==> config.mk <==
export PLATFORM = asap7
export DESIGN_NAME = count_ctrl
export DESIGN_NICKNAME = d
export VERILOG_FILES = /design/src/rtl/count_pkg.sv /design/src/rtl/btn_debounce.sv /design/src/rtl/count_ctrl.sv
export SDC_FILE = /design/constraint.sdc
export NUM_CORES = 1
export LEC_CHECK = 0
export ABC_AREA = 1
export BUFFER_PORTS_ARGS = -buffer_cell BUFx2_ASAP7_75t_R
export CAP_MARGIN = 10
export CORE_UTILIZATION = 40
export CORNER = TC
export CTS_BUF_LIST = BUFx8_ASAP7_75t_R BUFx16f_ASAP7_75t_R
export DETAILED_ROUTE_END_ITERATION = 7
export PLACE_DENSITY = 0.56
export SYNTH_ARGS = -nofsm -noshare
export SYNTH_HDL_FRONTEND = slang
export SYNTH_SLANG_ARGS = --single-unit
==> constraint.sdc <==
# times in ps, capacitances in fF
create_clock -name CLK -period 270 [get_ports CLK]
set_clock_uncertainty 15 [all_clocks]
set_input_delay 54 -clock CLK [delete_from_list [all_inputs] [get_ports CLK]]
set_output_delay 54 -clock CLK [all_outputs]
set_load 0.5 [all_outputs]
==> src/rtl/count_pkg.sv <==
// count_pkg: shared types and constants for the push-button counter front end.
//   state_t  - controller FSM encoding (IDLE / DELAY / REPEAT / LOCK)
//   UP, DOWN - values driven on UP_DOWN towards the up/down modulo counter
//   max2()   - elaboration-time helper for sizing the repeat timer
package count_pkg;

    typedef enum logic [1:0] {
        IDLE   = 2'd0,
        DELAY  = 2'd1,
        REPEAT = 2'd2,
        LOCK   = 2'd3
    } state_t;

    localparam logic UP   = 1'b1;
    localparam logic DOWN = 1'b0;

    function automatic int max2(input int a, input int b);
        return (a > b) ? a : b;
    endfunction

endpackage

==> src/rtl/btn_debounce.sv <==
// btn_debounce: 2-FF synchroniser followed by a counting debouncer for one
// raw push-button.
//   CLK  - system clock, rising edge
//   RSTn - synchronous active-low reset
//   BTN  - raw, asynchronous, bouncy button level (active-high)
//   DEB  - debounced level; changes only after DEB_CYCLES consecutive
//          synchronised samples that differ from the current DEB
module btn_debounce #(
    parameter int DEB_CYCLES = 1000
) (
    input  logic CLK,
    input  logic RSTn,
    input  logic BTN,
    output logic DEB
);

    localparam int              CW       = (DEB_CYCLES > 1) ? $clog2(DEB_CYCLES) : 1;
    localparam logic [CW-1:0]   CNT_LAST = CW'(DEB_CYCLES - 1);

    logic          s1;
    logic          s2;
    logic [CW-1:0] cnt;

    // NOTE: every register here is updated with <= so all flops sample the
    // values from before the edge; a blocking '=' would let s2 see this
    // cycle's s1 and collapse the synchroniser into a single stage.
    always_ff @(posedge CLK) begin
        if (!RSTn) begin
            s1  <= 1'b0;
            s2  <= 1'b0;
            DEB <= 1'b0;
            cnt <= '0;
        end else begin
            s1 <= BTN;
            s2 <= s1;
            // Any sample that agrees with the accepted level restarts the
            // stability count, so a bounce back aborts a pending change.
            if (s2 == DEB) begin
                cnt <= '0;
            end else if (cnt == CNT_LAST) begin
                DEB <= s2;
                cnt <= '0;
            end else begin
                cnt <= cnt + CW'(1);
            end
        end
    end

endmodule

==> src/rtl/count_ctrl.sv <==
// count_ctrl: turns two raw push-buttons into ENABLE/UP_DOWN commands for the
// up/down modulo counter. One pulse per press, auto-repeat while held, and no
// pulses at all while both buttons are down.
//   CLK      - system clock, rising edge
//   RSTn     - synchronous active-low reset
//   BTN_UP   - raw up button (active-high, bouncy)
//   BTN_DOWN - raw down button (active-high, bouncy)
//   ENABLE   - registered one-cycle count-enable pulse
//   UP_DOWN  - registered direction (1 = up, 0 = down), changes only with a pulse
module count_ctrl
    import count_pkg::*;
#(
    parameter int DEB_CYCLES = 1000,
    parameter int REP_DELAY  = 50000,
    parameter int REP_PERIOD = 10000
) (
    input  logic CLK,
    input  logic RSTn,
    input  logic BTN_UP,
    input  logic BTN_DOWN,
    output logic ENABLE,
    output logic UP_DOWN
);

    localparam int            TW         = $clog2(max2(REP_DELAY, REP_PERIOD));
    localparam logic [TW-1:0] DELAY_LAST = TW'(REP_DELAY - 1);
    localparam logic [TW-1:0] PERIOD_LAST = TW'(REP_PERIOD - 1);

    logic          deb_up;
    logic          deb_down;
    state_t        state;
    state_t        state_d;
    logic [TW-1:0] timer;
    logic [TW-1:0] timer_d;
    logic          pulse;
    logic          dir_d;

    logic both_held;
    logic any_held;
    logic active_held;
    logic expired;

    btn_debounce #(.DEB_CYCLES(DEB_CYCLES)) u_deb_up (
        .CLK  (CLK),
        .RSTn (RSTn),
        .BTN  (BTN_UP),
        .DEB  (deb_up)
    );

    btn_debounce #(.DEB_CYCLES(DEB_CYCLES)) u_deb_down (
        .CLK  (CLK),
        .RSTn (RSTn),
        .BTN  (BTN_DOWN),
        .DEB  (deb_down)
    );

    // UP_DOWN still holds the direction of the press being serviced, so it
    // tells us which debounced level must stay high to keep repeating.
    assign both_held   = deb_up & deb_down;
    assign any_held    = deb_up | deb_down;
    assign active_held = (UP_DOWN == UP) ? deb_up : deb_down;
    assign expired     = (state == DELAY) ? (timer == DELAY_LAST) : (timer == PERIOD_LAST);

    // State register, timer and registered outputs.
    always_ff @(posedge CLK) begin
        if (!RSTn) begin
            state   <= IDLE;
            timer   <= '0;
            ENABLE  <= 1'b0;
            UP_DOWN <= UP;
        end else begin
            state   <= state_d;
            timer   <= timer_d;
            ENABLE  <= pulse;
            UP_DOWN <= dir_d;
        end
    end

    // Next-state logic. The both-held and release checks come before timer
    // expiry, so a release or conflict on the expiry edge suppresses the pulse.
    always_comb begin
        state_d = state;
        unique case (state)
            IDLE: begin
                if (both_held)     state_d = LOCK;
                else if (any_held) state_d = DELAY;
            end
            DELAY: begin
                if (both_held)         state_d = LOCK;
                else if (!active_held) state_d = IDLE;
                else if (expired)      state_d = REPEAT;
            end
            REPEAT: begin
                if (both_held)         state_d = LOCK;
                else if (!active_held) state_d = IDLE;
            end
            LOCK: begin
                if (!any_held) state_d = IDLE;
            end
            default: state_d = IDLE;
        endcase
    end

    // Output / timer logic.
    // NOTE: every signal is given a default before the case so no path leaves
    // it unassigned; otherwise synthesis would infer a latch to hold it.
    always_comb begin
        pulse   = 1'b0;
        dir_d   = UP_DOWN;
        timer_d = timer;
        unique case (state)
            IDLE: begin
                if (any_held && !both_held) begin
                    pulse   = 1'b1;
                    dir_d   = deb_up ? UP : DOWN;
                    timer_d = '0;
                end
            end
            DELAY, REPEAT: begin
                if (!both_held && active_held) begin
                    if (expired) begin
                        pulse   = 1'b1;
                        timer_d = '0;
                    end else begin
                        timer_d = timer + TW'(1);
                    end
                end
            end
            default: begin
                pulse   = 1'b0;
            end
        endcase
    end

endmodule

# == After elaboration in Yosys (flattened, before gate mapping) ==
# Index checks and enable logic that the tools add are counted.
# op_classes
add_sub_neg,3
n_eq_ne,15
mux,20
bitwise,5
reduce_logical,13
# ops
cell,n
16-bit 2-to-1 mux,3
16-bit case mux with 2 select lines,1
"10-bit by 1-bit adder with 10-bit output, second input constant",2
"10-bit equality test, second input constant",2
"16-bit by 1-bit adder with 16-bit output, second input constant",1
"16-bit by 14-bit equality test with 1-bit output, second input constant",1
"16-bit equality test, second input constant",1
2-bit 2-to-1 mux,8
2-bit case mux with 4 select lines,1
1-bit 2-to-1 mux,6
"2-bit != test, second input constant",3
"3-bit != test, second input constant",2
2-bit AND reduction,3
3-bit OR reduction,2
"2-bit equality test, second input constant",2
"4-bit != test, second input constant",1
4-bit AND reduction,1
1-bit NOT,3
3-bit AND reduction,1
1-bit equality test,2
"2-bit by 1-bit equality test with 1-bit output, second input constant",1
1-bit logical AND,2
2-bit zero test,1
1-bit case mux with 2 select lines,1
5 further kinds,5
# word_totals
reg_bits,46
inputBits,4
elab_cells,68

# == Depth between registers and ports, before layout ==
# Gate-level depths: netlist (run 1).
# depth
ltp_word,6
mapped_depth,10

# == Cells and area by module ==
# From an unflattened synthesis (run 1), not the netlist that was laid out.
# hier_totals
hier_cells,310
area_unflattened_um2,40.066
# by_module_without_submodules
mod,n_inst,cells_per_inst,area_each_um2,seq_area_each_um2
count_ctrl,1,176,20.820,5.832
btn_debounce,2,67,9.623,3.791

# == Least setup slack after synthesis (run 1) ==
# No wires, ideal clock.
# synth_path
path_type,register to register
from,register state[0]
to,register timer[13]
setup_ps,20.2
arrival_ps,254.3
path_slack_ps,-19.4
stages_incl_launch_ff,10
path_buffers,1
path_cell_list,DFFHQNx1 INVx4 NAND2x2 AND2x4 INVx3 AOI21x1 BUFx6f NOR3x2 NAND3x1 AND3x2
# synth_via
elab_chain_len,5
# synth_rtl
item,line,rtl
from (decl),count_ctrl.sv:31,state_t state;
from (signal assigned),count_ctrl.sv:72,state <= state_d;
2-bit by 1-bit equality test with 1-bit output,"count_ctrl.sv:62, count_ctrl.sv:111",
1-bit 2-to-1 mux,count_ctrl.sv:62,assign expired = (state == DELAY) ? (timer == DELAY_LAST) : (timer == PERIOD_LAST);
16-bit 2-to-1 mux,count_ctrl.sv:121,if (expired) begin
16-bit 2-to-1 mux,count_ctrl.sv:120,if (!both_held && active_held) begin
16-bit case mux with 2 select lines,count_ctrl.sv:111,unique case (state)
to (signal assigned),count_ctrl.sv:73,timer <= timer_d;
to (decl),count_ctrl.sv:33,logic [TW-1:0] timer;
# Parallel ways exist; a longest one is shown, timed or not. The select of a mux whose other input is x is not followed.
# A chain may end at the register's enable or synchronous reset.

# == Final worst setup path (run 1) ==
# Ends and elaborated chain as after synthesis.

==> results of run 1 <==
-- power by group through the flow --
stage	Combinational, mW	Sequential (mW)	Clock (mW)
6_report	0.0233	0.205	0.138
5_1_grt	0.0246	0.205	0.144
4_1_cts	0.0221	0.205	0.140
3_5_place_dp	0.0216	0.212	0
3_3_place_gp	0.0215	0.212	0
2_1_floorplan	0.0152	0.212	0
-- cell families (layout without fill, tap and decap cells) --
kind of cell | Yosys count | in the layout
compound gates | 54 | 54
xor+xnor | 3 | 3
buf+inv | 47 | 117
flops | 46 | 46
simple gates | 126 | 126
-- synthesized netlist by cell type --
cell and count:
XOR2x2 3, AOI211x1 4, NAND3x1 8, DFFHQNx1 46, AO21x1 11, NAND2x2 5, AO31x2 1, INVx1 38
OR3x1 7, NOR3x1 2, INVx3 1, OA21x2 8, NOR2x2 3, AOI21x1 12, INVx2 4, OAI21x1 16
NOR3x2 2, AND3x1 20, OR4x2 1, AND3x2 2, OR2x2 4, AND2x2 11, OA211x2 2, AND2x4 1
NOR2x1 25, INVx4 1, BUFx4f 1, OR4x1 4, NAND2x1 30, AND4x1 1, BUFx6f 2
-- flip-flops by register name (all words and copies together), names as in the netlist, 2 cells and up --
signal          count
state               2
timer              16
u_deb_down.cnt     10
u_deb_up.cnt       10
-- worst reg2reg max path: stages (launching register included) --
cell	delay (ps)
DFFHQNx2	77
INVx4	16
NAND2x2	11
AND2x4	21
INVx3	8
AOI21x1	21
BUFx6f	27
NOR3x2	14
BUFx3	22
AO21x1	18
AND3x2	26
-- worst paths after layout --
path	startpoint	endpoint	depth (start not counted)
setup / recovery	state[0]	timer[13]	10
hold / removal	BTN_UP	u_deb_up.s1	2
setup reg to reg	state[0]	timer[13]	10
hold reg to reg	u_deb_down.s1	u_deb_down.s2	1
-- metrics by stage --
| step | setup WS, ps | instance area, um^2 | TNS (ps) | hold WS, ps | util |
|---|---|---|---|---|---|
| after floorplan | -19.37 | 35.40 | -112.6 | 33.73 | - |
| after global placement | -30.83 | 41.42 | -283.9 | 34.55 | 0.4830 |
| after detailed placement | -36.55 | 41.42 | -341.5 | 35.02 | 0.4830 |
| after CTS | -16.99 | 43.40 | -99.69 | 7.381 | 0.5061 |
| after global routing | -28.01 | 44.53 | -249.1 | 7.270 | 0.5192 |
| final | -19.39 | 44.53 | -102.5 | 7.725 | 0.5192 |
-- layer usage --
metal / vias to the layer above / part of all wire / GRT usage / wire [um]
M7: - / 0 / 0 / 0
M6: 0 / 0 / 0 / 0
M5: 0 / 0.013 / 0.01275 / 7
M4: 6 / 0.024 / 0.01262 / 13
M3: 26 / 0.51 / 0.1128 / 278
M2: 1234 / 0.45 / 0.1162 / 241
M1: 1029 / - / - / -
-- area by class of cell --
cell class                      instances  area share
Sequential cell                        46      0.3022
Timing Repair Buffer                   65      0.1313
Clock buffer                            5     0.01965
Multi-Input combinational cell        183      0.4502
Tap cell                               68     0.04453
Clock inverter                          3    0.004584
Inverter                               44     0.04748
-- repair_timing --
action | in CTS | in global routing
resized for setup | 7 | 10
setup buffers | 7 | 8
pin swaps | 10 | 20
setup endpoints to repair | 17 | 20
==> out/results.tsv, run 1 <==
metric	value	unit
level count of the clock H-tree	2	
buffers added on ports	5	
status	finished with violations	
Initial Utilization	0.4126	
DRC	0	
Synth cell types	31	
fraction of layout cells with a size suffix above 1	0.3844	
Leakage	46.14	nW
Antenna diodes	0	
clock share of power	0.377	
Hold Buf Count CTS	0	
commonest cells after routing, fill and taps aside	BUFx3 (56), DFFHQNx1 (43), INVx1 (37)	
dominant cell type by area after synthesis	DFFHQNx1	
CTS tree	built	
GPL Wtd Cong	0.5539	
max-slew violation count	0	
slowest CP cell	DFFHQNx2	
filler instances	453	
Synth area leaders	DFFHQNx1 (38%), NAND2x1 (7.4%), NOR2x1 (6.2%)	
Max Cap Viol	0	
Core Region	85.76	um^2
Syn. warnings	1	
drt total wl	541	um
number of global-route vias before repair	2269	
setup violators final	12	
Top Ports	6	
Comb pwr share	0.064	
clk root buf	BUFx8	
DRT iter0 DRCs	17	
Reg area	13.46	um^2
Relative slew margins	0.7747	
worst path cell trace	INVx4, NAND2x2, AND2x4, INVx3, AOI21x1, BUFx6f, NOR3x2, BUFx3, AO21x1, AND3x2	
hold violation count in the final report	0	
CP required	292	ps
Power Total	366.5	uW
unrepaired setup endpoints after global routing	true	
Final ANT Viol Nets	0	
synthesized-area fraction occupied by adder cells	0	
max incr delay on CP	77	ps
CP Buf/Inv Count	4	
final cell count without fillers	414	
NetSw	84.92	uW
pwr/cell area	8232	nW/um^2
switch share	0.2317	
Mapped Area	35.39	um^2
most common cell after layout, fill and taps aside	BUFx3	
top cell type's share of synthesized area	0.3791	
Post-Syn Instances	276	
area of the multi-input gates	20.05	um^2
via count	2295	
type of the worst min-delay path	in2reg	
Sequential Power Share	0.559	
Synth Area per Inst	0.1282	um^2
die width	11.41	um
fmax	3.456	GHz
Slew @ Worst Pin	72.11	ps
post-synthesis simple-gate area fraction	0.3622	
layout net count	349	
drt via density	5.543	
CP delay by family, top	flip-flops	
Int Power	281.6	uW
Post-Place Cells	392	
first-pass GRT wire length	937	um
cell row count	34	
die area	130.1	um^2
number of CTS-inserted buffers	5	
XOR/XNOR share of the synthesized area	0.01360	
VDD IR max	3225	uV
register bit count reported by yosys	46	
grt ovf	0	
gr usage total	0.05274	
Bufs on Longest Clock Path	2	
critical path class	reg2reg	
Sink Count	46	
Clock Latency Late Sink	49	ps
critical path capture point type	flip-flop	
CP max FO	6	
CTS clk-pin slew, worst paths	18	ps
R2R Setup Slk	-19	ps
Mapped Nets	280	
Final min period	289.4	ps
routed len/inst	1.307	um
Layout area overhead	25.83	%
HPWL Detailed	412.9	um
Die Ht	11.41	um
DRT Pass-1 Iters	3	
failing checks	negative setup slack	
fin crit share	1.072	
pin count of the biggest net entering global routing	15	
largest family of logic cells by synthesized area	simple AND/OR/NAND/NOR gates	
Final Worst Setup Slack	-19.39	ps
startpoint types	flip-flop	
Crit path arrival time	311	ps
sequential-to-total area share from yosys stat	0.3791	
compound-gate portion of the synthesized area	0.1755	
(Power assumes the default switching activity.)
==> inputs of run 2 (changes only) <==
- TNS_END_PERCENT: default -> 20
- clock period: 270 -> 250 ps (I/O delays scaled with it)
==> out/results.tsv, run 2 (synthesis gave the netlist of run 1 again) <==
metric	value	unit
hold violation count in the final report	0	
die width	11.41	um
GPL Wtd Cong	0.5402	
Layout area overhead	28.26	%
DRT iter0 DRCs	25	
grt ovf	0	
number of CTS-inserted buffers	5	
pin count of the biggest net entering global routing	15	
buffers added on ports	5	
CTS tree	built	
fraction of layout cells with a size suffix above 1	0.3928	
final cell count without fillers	427	
Biggest register	timer	
fin crit share	1.142	
Initial Utilization	0.4126	
commonest cells after routing, fill and taps aside	BUFx3 (71), DFFHQNx1 (45), INVx1 (36)	
setup_tns	-450.5	ps
Leakage	48.47	nW
Core Region	85.76	um^2
R2R cell count	10	
Final ANT Viol Nets	0	
DRC	0	
clk root buf	BUFx8	
routed len/inst	1.260	um
die area	130.1	um^2
VDD IR max	3313	uV
CTS clk-pin slew, worst paths	18	ps
Crit. Startpoint	state[1]	
most common cell after layout, fill and taps aside	BUFx3	
via count	2335	
post-layout util	0.5292	
layout net count	362	
type of the worst min-delay path	in2reg	
failing checks	negative setup slack	
max-slew violation count	0	
Sink Count	46	
drt via density	5.468	
cell row count	34	
top flop regs	timer: 16 flops, u_deb_down.cnt: 10 flops, u_deb_up.cnt: 10 flops	
crit path to	timer[13]	
setup violators final	19	
R2R Path Start	state[1]	
Slew @ Worst Pin	57.88	ps
Final min period	285.6	ps
Top Ports	6	
Bufs on Longest Clock Path	2	
Relative slew margins	0.8191	
Hold Buf Count CTS	0	
Clock Latency Late Sink	49	ps
Reg-to-Reg End	timer[13]	
Crit path arrival time	308	ps
gr usage total	0.05348	
Antenna diodes	0	
Die Ht	11.41	um
HPWL Detailed	421.6	um
pwr/cell area	8960	nW/um^2
flip-flop count of the largest register after layout	16	
Worst Min Path Start	BTN_UP	
first-pass GRT wire length	936	um
CP max FO	5	
critical path capture point type	flip-flop	
DRT Pass-1 Iters	2	
startpoint types	flip-flop	
level count of the clock H-tree	2	
Post-Place Cells	413	
critical path class	reg2reg	
R2R Setup Slk	-36	ps
number of global-route vias before repair	2253	
drt total wl	538	um
Max Cap Viol	0	
unrepaired setup endpoints after global routing	true	
CP required	272	ps
fmax	3.502	GHz
status	finished with violations	
Final Worst Setup Slack	-35.59	ps
==> run 2: cell types whose count changed in the layout (fill, tap and decap cells not counted), sizes merged <==
cell  delta
BUF     +14
INV      -1
==> run 2: how the worst min path moves through the flow <==
stage,depth (start not counted),to,slack [ps]
global route,2,u_deb_down.s1,2
detailed placement,1,u_deb_up.s2,34
CTS,2,u_deb_up.s1,3
finish,2,u_deb_up.s1,4
floorplan,1,u_deb_down.s2,34
global placement,1,u_deb_up.s2,34
==> run 2: final cells by class <==
| class | instances | area (um^2) |
|---|---|---|
| Multi-Input combinational cell | 183 | 19.80 |
| Clock buffer | 6 | 1.050 |
| Timing Repair Buffer | 78 | 6.867 |
| Clock inverter | 2 | 0.1604 |
| Fill cell | 439 | 40.37 |
| Tap cell | 68 | 1.983 |
| Sequential cell | 46 | 13.43 |
| Inverter | 44 | 2.100 |
==> run 2: metrics by stage <==
step	hold slack [ps]	instance area, um^2	total power [mW]	setup WS [ps]
after detailed placement	34.37	43.19	0.2523	-55.22
after floorplan	33.73	35.39	0.2454	-39.37
after global placement	34.21	43.19	0.2521	-49.85
after global routing	1.861	45.39	0.4171	-46.87
final	4.027	45.39	0.4067	-35.59
after CTS	3.212	45.14	0.4101	-35.52
==> run 2: power breakdown <==
part | internal (mW) | switching (mW)
Clock | 0.0855 | 0.0766
Combinational | 0.0108 | 0.0129
Sequential | 0.219 | 0.00154
==> run 2: per-layer routing <==
layer,up-vias,share of wire,wire (um),GRT usage
M5,0,0.015,8,0.01368
M7,-,0,0,0
M1,1056,-,-,-
M2,1241,0.44,238,0.1205
M4,9,0.028,15,0.01443
M6,0,0,0,0
M3,29,0.51,274,0.1102
==> run 2: repair_timing <==
action / in CTS / in global routing
endpoints found under the setup margin: 21 / 24
setup buffers: 4 / 2
pin swaps: 14 / 8
resized for setup: 8 / 2
==> run 2: worst max-delay path: stages (launching register included) <==
cell	delay (ps)
DFFHQNx2	75
INVx2	16
NAND2x1	11
AND2x4	22
INVx3	8
AOI21x1	19
BUFx6f	27
NOR3x2	14
BUFx3	21
AO21x1	18
AND3x2	26
==> inputs of run 3 (changes only) <==
- BUFFER_PORTS_ARGS: -buffer_cell BUFx2_ASAP7_75t_R -> -buffer_cell BUFx4_ASAP7_75t_R
==> out/results.tsv, run 3 (synthesis gave the netlist of run 1 again) <==
metric	value	unit
Power Total	443.2	uW
Antenna diodes	0	
Slew @ Worst Pin	55.50	ps
startpoint types	flip-flop	
VDD IR max	4497	uV
clk root buf	BUFx8	
Crit path arrival time	304	ps
DRT Pass-1 Iters	2	
Post-Place Cells	413	
drt total wl	530	um
cell row count	34	
die area	130.1	um^2
Biggest register	timer	
Bufs on Longest Clock Path	2	
HPWL Detailed	423.2	um
failing checks	negative setup slack	
final cell count without fillers	428	
number of CTS-inserted buffers	5	
Final min period	281.5	ps
commonest cells after routing, fill and taps aside	BUFx3 (72), DFFHQNx1 (44), INVx1 (35)	
R2R cell count	10	
setup violators final	19	
fin crit share	1.126	
Reg-to-Reg End	timer[13]	
CTS clk-pin slew, worst paths	18	ps
Clock Latency Late Sink	49	ps
Hold EP	u_deb_up.s1	
worst path cell trace	INVx2, NAND2x1, AND2x4, INVx3, AOI21x1, BUFx6f, NOR3x2, BUFx3, AO21x1, AND3x2	
final instance area	46.09	um^2
CP delay by family, top	simple AND/OR/NAND/NOR gates	
clock share of power	0.447	
top flop regs	timer: 16 flops, u_deb_down.cnt: 10 flops, u_deb_up.cnt: 10 flops	
critical path class	reg2reg	
grt ovf	0	
Final ANT Viol Nets	0	
pwr/cell area	9615	nW/um^2
flip-flop count of the largest register after layout	16	
Sink Count	46	
routed len/inst	1.238	um
Int Power	353.3	uW
Leakage	50.09	nW
most common cell after layout, fill and taps aside	BUFx3	
Layout area overhead	30.24	%
max incr delay on CP	71	ps
number of global-route vias before repair	2300	
Top Ports	6	
post-layout util	0.5374	
switch share	0.2027	
via count	2340	
hold violation count in the final report	0	
fraction of layout cells with a size suffix above 1	0.4000	
slowest CP cell	DFFHQNx1	
Initial Utilization	0.4126	
Core Region	85.76	um^2
Die Ht	11.41	um
NetSw	89.82	uW
CTS tree	built	
area post-placement	43.33	um^2
DRC	0	
pin count of the biggest net entering global routing	15	
R2R Setup Slk	-32	ps
Worst Hold Path Cells	2	
type of the worst min-delay path	in2reg	
Crit. Startpoint	state[1]	
level count of the clock H-tree	2	
unrepaired setup endpoints after global routing	true	
max-slew violation count	0	
R2R Path Start	state[1]	
Final Worst Setup Slack	-31.51	ps
Worst Min Path Start	BTN_UP	
buffers added on ports	5	
layout net count	364	
setup_tns	-426.6	ps
status	finished with violations	
Relative slew margins	0.8266	
CP required	272	ps
Hold Buf Count CTS	0	
GPL Wtd Cong	0.5387	
filler instances	469	
Sequential Power Share	0.499	
die width	11.41	um
CP max FO	4	
CP Buf/Inv Count	4	
fmax	3.552	GHz
DRT iter0 DRCs	25	
drt via density	5.467	
first-pass GRT wire length	951	um
critical path capture point type	flip-flop	
Comb pwr share	0.054	
Max Cap Viol	0	
gr usage total	0.05461	
-- run 3: worst reg2reg max path, stage by stage, from the launching register on --
cell	delay, ps
DFFHQNx1	71
INVx2	17
NAND2x1	12
AND2x4	21
INVx3	8
AOI21x1	19
BUFx6f	27
NOR3x2	15
BUFx3	22
AO21x1	18
AND3x2	26
-- run 3: how the worst max path moves through the flow --
stage	end	cells past startpoint
finish	timer[13]	10
global route	timer[13]	9
CTS	timer[15]	9
detailed placement	timer[5]	9
global placement	timer[5]	9
floorplan	timer[13]	9
-- run 3: what timing repair did --
action                                 in CTS  in global routing
gates resized for setup                     7                  4
pin swaps                                   9                  7
setup buffers                               4                  4
endpoints found under the hold margin       0                  0
setup endpoints to repair                  21                 24
-- run 3: layer usage --
metal | vias up | track usage | wire (um)
M1 | 1059 | - | -
M2 | 1238 | 0.1189 | 236
M3 | 35 | 0.1153 | 269
M4 | 8 | 0.01533 | 15
M5 | 0 | 0.01461 | 8
M6 | 0 | 0 | 0
M7 | - | 0 | 0
-- run 3: per-stage QoR --
step / setup WS, ps / hold WS [ps]
final: -31.51 / 11.40
after global routing: -40.96 / 9.110
after CTS: -34.29 / 10.55
after detailed placement: -55.72 / 34.37
after global placement: -49.59 / 34.24
after floorplan: -39.37 / 33.73
-- run 3: final cells by class --
type                    count  area, um^2  share of cell area
well taps                  68       1.983             0.04302
multi-input cells         183       19.80              0.4296
repair buffers             80       7.246              0.1572
flip-flops and latches     46       13.44              0.2917
inverters                  44       2.100             0.04556
clock buffers               7       1.516             0.03290
-- run 3: power groups by stage --
stage / Combinational [mW] / Sequential, mW / Clock (mW)
after floorplan: 0.0164 / 0.229 / 0
after global placement: 0.0237 / 0.229 / 0
after detailed placement: 0.0238 / 0.229 / 0
after CTS: 0.0243 / 0.221 / 0.202
after global routing: 0.0255 / 0.221 / 0.208
final: 0.0241 / 0.221 / 0.198
